`src/rtl/regfile_pkg.sv`:
```
`default_nettype none
// ---------------------------------------------------------------------
// regfile_pkg : shared register-file sizing constants and helpers
// Revision    : 1.0
// ---------------------------------------------------------------------
package regfile_pkg;

   localparam int DEFAULT_WIDTH  = 32;
   localparam int DEFAULT_DEPTH  = 32;
   localparam int DEFAULT_ADDR_W = 5;

   typedef enum logic [1:0] {
      CNT_HOLD = 2'd0,
      CNT_INC  = 2'd1,
      CNT_DEC  = 2'd2
   } cnt_op_e;

   // One extra bit so a full scoreboard (every register busy) is representable.
   function automatic int busy_cnt_w(input int addr_w);
      return addr_w + 1;
   endfunction

   function automatic cnt_op_e cnt_op(input logic inc, input logic dec);
      cnt_op_e op;
      op = CNT_HOLD;
      if (inc && !dec) begin
         op = CNT_INC;
      end else if (dec && !inc) begin
         op = CNT_DEC;
      end
      return op;
   endfunction

endpackage
`default_nettype wire

```
`src/rtl/regfile_scoreboard.sv`:
```
`default_nettype none
// ---------------------------------------------------------------------
// regfile_scoreboard : per-register busy bits and running busy count
// Revision           : 1.0
// ---------------------------------------------------------------------
module regfile_scoreboard
   import regfile_pkg::*;
#(
   parameter int DEPTH    = DEFAULT_DEPTH,
   parameter int ADDR_W   = DEFAULT_ADDR_W,
   parameter int ZERO_REG = 1,
   localparam int CNT_W   = busy_cnt_w(ADDR_W)
) (
   input  logic              clk,
   input  logic              reset,
   input  logic              set_valid_i,
   input  logic [ADDR_W-1:0] set_addr_i,
   input  logic              clr_valid_i,
   input  logic [ADDR_W-1:0] clr_addr_i,
   input  logic [ADDR_W-1:0] query_a_i,
   input  logic [ADDR_W-1:0] query_b_i,
   output logic              busy_a_o,
   output logic              busy_b_o,
   output logic [CNT_W-1:0]  busy_count_o
);

   logic [DEPTH-1:0] busy_q;
   logic [DEPTH-1:0] busy_d;
   logic [CNT_W-1:0] count_q;
   logic [CNT_W-1:0] count_d;
   logic             w_set_en;
   logic             w_clr_en;
   logic             w_inc;
   logic             w_dec;
   cnt_op_e          w_op;

   always_comb begin
      w_set_en = set_valid_i && !((ZERO_REG != 0) && (set_addr_i == '0));
      w_clr_en = clr_valid_i && !((ZERO_REG != 0) && (clr_addr_i == '0));

      // A clear and a set on the same register leave it busy, so that clear
      // must not be counted as a release.
      w_inc = w_set_en && !busy_q[set_addr_i];
      w_dec = w_clr_en && busy_q[clr_addr_i] &&
              !(w_set_en && (set_addr_i == clr_addr_i));
      w_op  = cnt_op(w_inc, w_dec);

      busy_d = busy_q;
      if (w_clr_en) begin
         busy_d[clr_addr_i] = 1'b0;
      end
      if (w_set_en) begin
         busy_d[set_addr_i] = 1'b1;
      end

      count_d = count_q;
      case (w_op)
         CNT_INC: count_d = count_q + CNT_W'(1);
         CNT_DEC: count_d = count_q - CNT_W'(1);
         default: count_d = count_q;
      endcase
   end

   always_ff @(posedge clk) begin
      if (!reset) begin
         busy_q  <= '0;
         count_q <= '0;
      end else begin
         busy_q  <= busy_d;
         count_q <= count_d;
      end
   end

   assign busy_a_o     = busy_q[query_a_i];
   assign busy_b_o     = busy_q[query_b_i];
   assign busy_count_o = count_q;

endmodule
`default_nettype wire

```
`src/rtl/regfile_sb.sv`:
```
`default_nettype none
// ---------------------------------------------------------------------
// regfile_sb : 2R/1W register file with write bypass and busy scoreboard
// Revision   : 1.0
// ---------------------------------------------------------------------
module regfile_sb
   import regfile_pkg::*;
#(
   parameter int WIDTH    = DEFAULT_WIDTH,
   parameter int DEPTH    = DEFAULT_DEPTH,
   parameter int ADDR_W   = DEFAULT_ADDR_W,
   parameter int ZERO_REG = 1,
   parameter int BYPASS   = 1
) (
   input  logic              clk,
   input  logic              reset,
   input  logic [ADDR_W-1:0] ra,
   input  logic [ADDR_W-1:0] rb,
   input  logic [ADDR_W-1:0] rd,
   input  logic [WIDTH-1:0]  busW,
   input  logic              writeEnable,
   input  logic              issueValid,
   input  logic [ADDR_W-1:0] issueRd,
   output logic [WIDTH-1:0]  busA,
   output logic [WIDTH-1:0]  busB,
   output logic              busyA,
   output logic              busyB,
   output logic [ADDR_W:0]   busyCount
);

   if ((DEPTH != (1 << ADDR_W)) || (DEPTH < 2) || (DEPTH > 64)) begin : g_depth_check
      $error("regfile_sb: DEPTH must be 2**ADDR_W and within 2..64");
   end

   logic [WIDTH-1:0] regs_q [DEPTH];
   logic [WIDTH-1:0] regs_d [DEPTH];
   logic             w_wr_en;
   logic             w_byp_a;
   logic             w_byp_b;
   logic             w_zero_a;
   logic             w_zero_b;

   assign w_wr_en = writeEnable && !((ZERO_REG != 0) && (rd == '0));

   always_comb begin
      regs_d = regs_q;
      if (w_wr_en) begin
         regs_d[rd] = busW;
      end
   end

   always_ff @(posedge clk) begin
      if (!reset) begin
         regs_q <= '{default: '0};
      end else begin
         regs_q <= regs_d;
      end
   end

   // Forwarding is suppressed while reset is asserted since that write is discarded.
   always_comb begin
      w_byp_a  = (BYPASS != 0) && reset && w_wr_en && (ra == rd);
      w_byp_b  = (BYPASS != 0) && reset && w_wr_en && (rb == rd);
      w_zero_a = (ZERO_REG != 0) && (ra == '0);
      w_zero_b = (ZERO_REG != 0) && (rb == '0);

      busA = regs_q[ra];
      if (w_zero_a) begin
         busA = '0;
      end else if (w_byp_a) begin
         busA = busW;
      end

      busB = regs_q[rb];
      if (w_zero_b) begin
         busB = '0;
      end else if (w_byp_b) begin
         busB = busW;
      end
   end

   regfile_scoreboard #(
      .DEPTH    (DEPTH),
      .ADDR_W   (ADDR_W),
      .ZERO_REG (ZERO_REG)
   ) u_scoreboard (
      .clk          (clk),
      .reset        (reset),
      .set_valid_i  (issueValid),
      .set_addr_i   (issueRd),
      .clr_valid_i  (writeEnable),
      .clr_addr_i   (rd),
      .query_a_i    (ra),
      .query_b_i    (rb),
      .busy_a_o     (busyA),
      .busy_b_o     (busyB),
      .busy_count_o (busyCount)
   );

endmodule
`default_nettype wire

```
`config.mk`:
```
export PLATFORM = ihp-sg13g2
export DESIGN_NAME = regfile_sb
export DESIGN_NICKNAME = d
export VERILOG_FILES = /design/src/rtl/regfile_pkg.sv /design/src/rtl/regfile_scoreboard.sv /design/src/rtl/regfile_sb.sv
export SDC_FILE = /design/constraint.sdc
export NUM_CORES = 2
export LEC_CHECK = 0
export BUFFER_PORTS_ARGS = -buffer_cell sg13g2_buf_2
export CAP_MARGIN = 20
export CORE_UTILIZATION = 60
export CTS_BUF_LIST = sg13g2_buf_8
export DETAILED_ROUTE_END_ITERATION = 8
export PLACE_DENSITY = 0.83
export SLEW_MARGIN = 10
export SYNTH_ARGS = -nofsm -noshare
export SYNTH_HDL_FRONTEND = slang
export SYNTH_SLANG_ARGS = --single-unit
```
`constraint.sdc`:
```
create_clock -name clk -period 2.6 [get_ports clk]
set_input_delay 0.52 -clock clk [delete_from_list [all_inputs] [get_ports clk]]
set_output_delay 0.52 -clock clk [all_outputs]
set_load 0.01 [all_outputs]
```
# --- Word level (Yosys, flattened, before mapping) ---
# Index checks and enable logic that the tools add are counted.
totals:
  register_bits: 1062
  inputBits: 56
  output_inout_bits: 72
  wordCells: 112
classes:
  n_eq_ne: 5
  n_lt_le_gt_ge: 10
  bitwise_logic: 6
  reduce_logical: 25
  n_mux: 30
  add_sub_neg: 2
op_table:
  columns: ["op", "count"]
  rows:
  - ["$bwmux 1024", 1]
  - ["$mux 32", 11]
  - ["$bmux 32 s5", 2]
  - ["$demux 32 s5", 1]
  - ["$and 32x32->32", 1]
  - ["$not 32->32", 1]
  - ["$or 32x32->32", 1]
  - ["$lt 5x6->1 const B", 4]
  - ["$bmux 1 s5", 4]
  - ["$logic_not 5->1", 4]
  - ["$ge 6x6->1 const B", 3]
  - ["$not 5->6", 3]
  - ["$eq 5x5->1", 3]
  - ["$logic_and 1x1->1", 14]
  - ["$pmux 6 s2", 1]
  - ["$demux 1 s5", 2]
  - ["$ge 5x1->1 const B", 2]
  - ["$add 6x1->6 const B", 1]
  - ["$logic_not 1->1", 6]
  - ["$lt 6x1->1 const B", 1]
  - ["$mux 1", 6]
  - ["$sub 6x1->6 const B", 1]
  - ["$mux 2", 2]
  - ["$eq 2x1->1 const B", 1]
  - ["2 further kinds", 2]

# --- Logic depth before layout (Yosys ltp) ---
logic_depth:
  ltp_word: 11
  mapped_depth: 11
  depth_no_buf: 7

# --- Hierarchy ---
# A second synthesis with hierarchy kept.
unflattened:
  cells_unflattened: 5536
  hier_area_um2: 117999.2
by_module_without_submodules:
  columns: ["module", "area_per_inst_um2", "cells_per_inst", "seq_area_each_um2", "instances"]
  rows:
  - ["regfile_sb", 111737.3, 5163, 48596.9, 1]
  - ["regfile_scoreboard", 6261.8, 373, 1812.6, 1]

# --- Least setup slack after synthesis ---
# No wires, ideal clock.
synth_path:
  path_type: "input to output"
  start: "input port rb[0]"
  end: "output port busB[10]"
  path_buffers: 3
  path_slack_ns: 0.408
  stages: 7
  required_ns: 2.080
  t_arrival_ns: 1.672
  cell_sequence: "buf_2 -> buf_2 -> buf_2 -> mux4_1 -> mux2_1 -> mux4_1 -> mux2_1"
synth_via:
  elab_chain_len: 6
  word_cells_on_any_way: 9
  cone_classes: "eq/ne: 1; mux: 5; bitwise: 1; reduce/logical: 2"
synth_lines:
  columns: ["element", "line_no", "text"]
  rows:
  - ["start, declared", "regfile_sb.sv:18", "input logic [ADDR_W-1:0] rb,"]
  - ["$not 5->6 (not written as such)", "regfile_sb.sv:74", "busB = regs_q[rb];"]
  - ["$bmux 32 s5", "regfile_sb.sv:74", null]
  - ["$mux 32 (not written as such) (2 in series)", "regfile_sb.sv:74", null]
  - ["$mux 32", "regfile_sb.sv:77", "end else if (w_byp_b) begin"]
  - ["$mux 32 (*)", "regfile_sb.sv:75", "if (w_zero_b) begin"]
  - ["end, declared", "regfile_sb.sv:25", "output logic [WIDTH-1:0] busB,"]
# Every way passes the cells marked *; elsewhere a longest branch is shown, timed or not. The select of a mux whose other input is x is not followed.

# --- Worst setup path after layout ---
layout_path:
  start: "input port rb[0]"
  end: "output port busB[9]"
# Same word-level chain as after synthesis.

==> reports/results.tsv <==
stage	metric	value	unit
setup_path	slowest_stage	mux4_1	
route	drt_iter0_markers	6261	
die	taps	0	
run_status	violations	max-fanout violations	
timing	fin_setup_tns	0	ps
clock_tree	root_buffer	buf_8	
setup_path	arrival	2040	ps
synth	synthFlopType	dfrbpq_1	
timing	final_hold_viol_count	0	
die	die_h	466.1	µm
synth	synthCells	6128	
synth	synth.avg_cell_area	18.19	µm²
setup_path	timing_worst_setup_path_type	input port to output pin	
timing	max_freq	0.3909	GHz
setup_path	cp_max_fo	8	
route	wl_metal2	136.9	mm
synth	synth.distinct_cells	37	
setup_path	endpoint_kind	output pin	
run_status	status	complete, but fails checks	
job	cap_violations	0	
die	io_pins	128	
clock_tree	cts.sinks	1029	
timing	fin_crit_sh	98.39	%
global_route	grt_pass1_vias	52670	
route	first_pass_iters	5	
setup_path	cp-start-kind	input port	
timing	setup_viol	0	
power	leakage	4243	nW
global_route	gr-total-overflow	0	
power	max-vdd-ir-drop	8.368	mV
power	switchingPower	5.910	mW
die	core_area	183900	µm²
route	routed.top_layer	Metal5	
clock_tree	clk_pin_slew	30	ps
power	power.internal	28.13	mW
route	wl_metal4	42.63	mm
layout	drive_gt1_share	8.911	%
placement	gp_congestion	0.5530	
placement	post-place-cells	7608	
clock_tree	htreeDepth	5	
layout	syn_to_final_growth	14.77	%
setup_path	cp_cell_sequence	buf_2 -> buf_8 -> buf_8 -> buf_4 -> mux4_1 -> mux2_1 -> mux4_1 -> mux2_1 -> buf_2	
layout	fin_cells	7788	
route	vias	56820	
synth	netlist.area_leader.share	45.21	%
global_route	grt_pass1_wl	453.9	mm
placement	hpwlAfterDp	243.2	mm
die	die-area	217200	µm²
route	wl_per_cell	41.04	µm
die	die_w	466.1	µm
setup_path	required	2080	ps
clock_tree	worstSkewPairLatency	470	ps
timing	maxSlewViolCount	0	
layout	n_antenna_cell	0	
power	combinationalPowerShare	8.7	%
power	p_seq_share	63.5	%
die	initial_utilization	60.63	%
power	netSwitchingFraction	17.36	%
synth	yosys.area.top_type	dfrbpq_1	
global_route	grt_max_degree	17	
clock_tree	cts_buffers	178	
timing	slew_headroom	74.11	%
die	std_cell_rows	113	
power	power	34.04	mW
min_path	worstHoldPathType	input port to register	
timing	rsz0062_at_grt	false	
timing	min_period	2558	ps
synth	synthTopCellsByArea	dfrbpq_1, mux4_1, nand2_1	
route	antenna_left	0	
route	route.metal3.wl	137.3	mm
route	avgViaCountPerCell	7.295	
clock_tree	cts_tree	built	
timing	fanout_violations	1	
placement	port_buffers	127	
clock_tree	post-cts-setup-buffer-count	0	
timing	worst_pin_slew	649.2	ps
synth	ys_ff_latch	1029	
layout	fin_nets	7844	
power	clockPowerShare	27.7	%
setup_path	max_stage_delay	270	ps
route	drc_errors	0	
power	powerDensity	266.0	nW/µm²
synth	syn_area	111500	µm²
clock_tree	clockBufferDepth	4	
setup_path	cpLargestDelayFamily	multiplexers	
setup_path	critPathBufInv	5	
synth	synth_warnings	1	
global_route	antenna_found_initial	3	
global_route	track_usage	18.49	%
synth	ys_seq_area_share	45.21	%
route	wl	319.6	mm
timing	skew	13.63	ps
==> cell families (layout without fill, tap and decap cells) <==
logic type      count (synthesis)  in the layout  share of synthesized area (%)
compound gates               1243           1243                          10.45
flops                        1029           1029                          45.21
mux                           791            791                          22.83
buf+inv                       836           1468                          6.552
other cells                     1           1029                       0.006509
simple gates                 2212           2212                          14.74
xor+xnor                       16             16                         0.2083
==> layout make-up <==
class	count	area, µm²
timing repair buffer	1194	11500
fill	7991	55940
clock buffer	180	4246
inverter	94	544.3
multi-input combinational	4262	53800
tie	1029	7468
sequential	1029	50410
==> path summary, 6_finish.rpt <==
kind / start / endpoint / slack, ps / cells past startpoint
max reg2reg: u_scoreboard.busy_q[25]$_SDFF_PN0_ / u_scoreboard.busy_count_o[1]$_SDFFE_PN0P_ / 1020 / 8
min reg2reg: regs_q[888]$_SDFFE_PN0P_ / regs_q[888]$_SDFFE_PN0P_ / 310 / 2
min: busW[6] / regs_q[646]$_SDFFE_PN0P_ / 270 / 3
max: rb[0] / busB[9] / 40 / 9
==> layout by cell type (no fill, tap or decap), types with 22 or more instances in the layout <==
| cell | instances |
|---|---|
| nand2_1 | 1933 |
| a21oi_1 | 1071 |
| dfrbpq_1 | 1029 |
| tiehi | 1029 |
| buf_1 | 708 |
| mux4_1 | 556 |
| buf_2 | 316 |
| buf_8 | 280 |
| mux2_1 | 234 |
| nor2_1 | 117 |
| inv_1 | 76 |
| buf_4 | 66 |
| o21ai_1 | 62 |
| a22oi_1 | 54 |
| a221oi_1 | 48 |
| nand3_1 | 46 |
| nand2b_1 | 30 |
| nor2b_1 | 22 |
==> through the flow <==
step / hold WS, ps / setup WS [ps] / util (%) / cell area, µm²
finish: 267.6 / 41.75 / 69.58 / 128000
floorplan: 286.5 / 408.4 / - / 119000
CTS: 195.6 / 2.233 / 69.55 / 127900
global placement: 294.3 / -42.01 / 67.20 / 123600
global route: 195.7 / 5.570 / 69.58 / 128000
detailed placement: 300.2 / -149.0 / 67.21 / 123600
==> sequential cells by signal (all words and copies together), names as in the netlist <==
signal / cells
regs_q: 992
u_scoreboard.busy_count_o: 6
u_scoreboard.busy_q: 31
==> routing by layer <==
layer / global-route usage (%) / vias to the layer above
Metal1: - / 25070
Metal2: 42.66 / 26870
Metal3: 28.62 / 4663
Metal4: 3.871 / 217
Metal5: 0.3184 / -
==> worst min-delay path, stage by stage <==
cell and delay [ps]:
buf_2 90, nand2_1 40, a21oi_1 50
==> Yosys cell counts, types with 7 or more instances <==
cell type and n:
inv_2 18, nand4_1 9, xor2_1 7, a22oi_1 54, mux4_1 556, dfrbpq_1 1029
nand2_1 1933, and2_1 19, nor2b_1 23, nor4_1 9, nand3_1 46, mux2_1 234
a221oi_1 48, nor2_1 118, buf_1 390, inv_1 76, buf_8 12, buf_4 90
buf_2 248, nor3_1 7, o21ai_1 62, a21oi_1 1074, nand2b_1 30, xnor2_1 9
==> power by group through the flow <==
| stage | registers (mW) | logic, mW | clock network [mW] |
|---|---|---|---|
| floorplan | 21.8 | 2.06 | 0 |
| global placement | 21.8 | 2.80 | 0 |
| detailed placement | 21.9 | 2.85 | 0 |
| CTS | 21.6 | 2.86 | 9.22 |
| global route | 21.6 | 3.09 | 9.80 |
| finish | 21.6 | 2.98 | 9.43 |
==> repair_timing <==
item                                    4_1_cts  5_1_grt
cloned                                        0        0
endpoints found under the setup margin       14       28
resized for setup                             9       16
hold buffers                                  0        0
pin swaps                                     1        0
No activity file was read; power rests on OpenSTA's default activity.
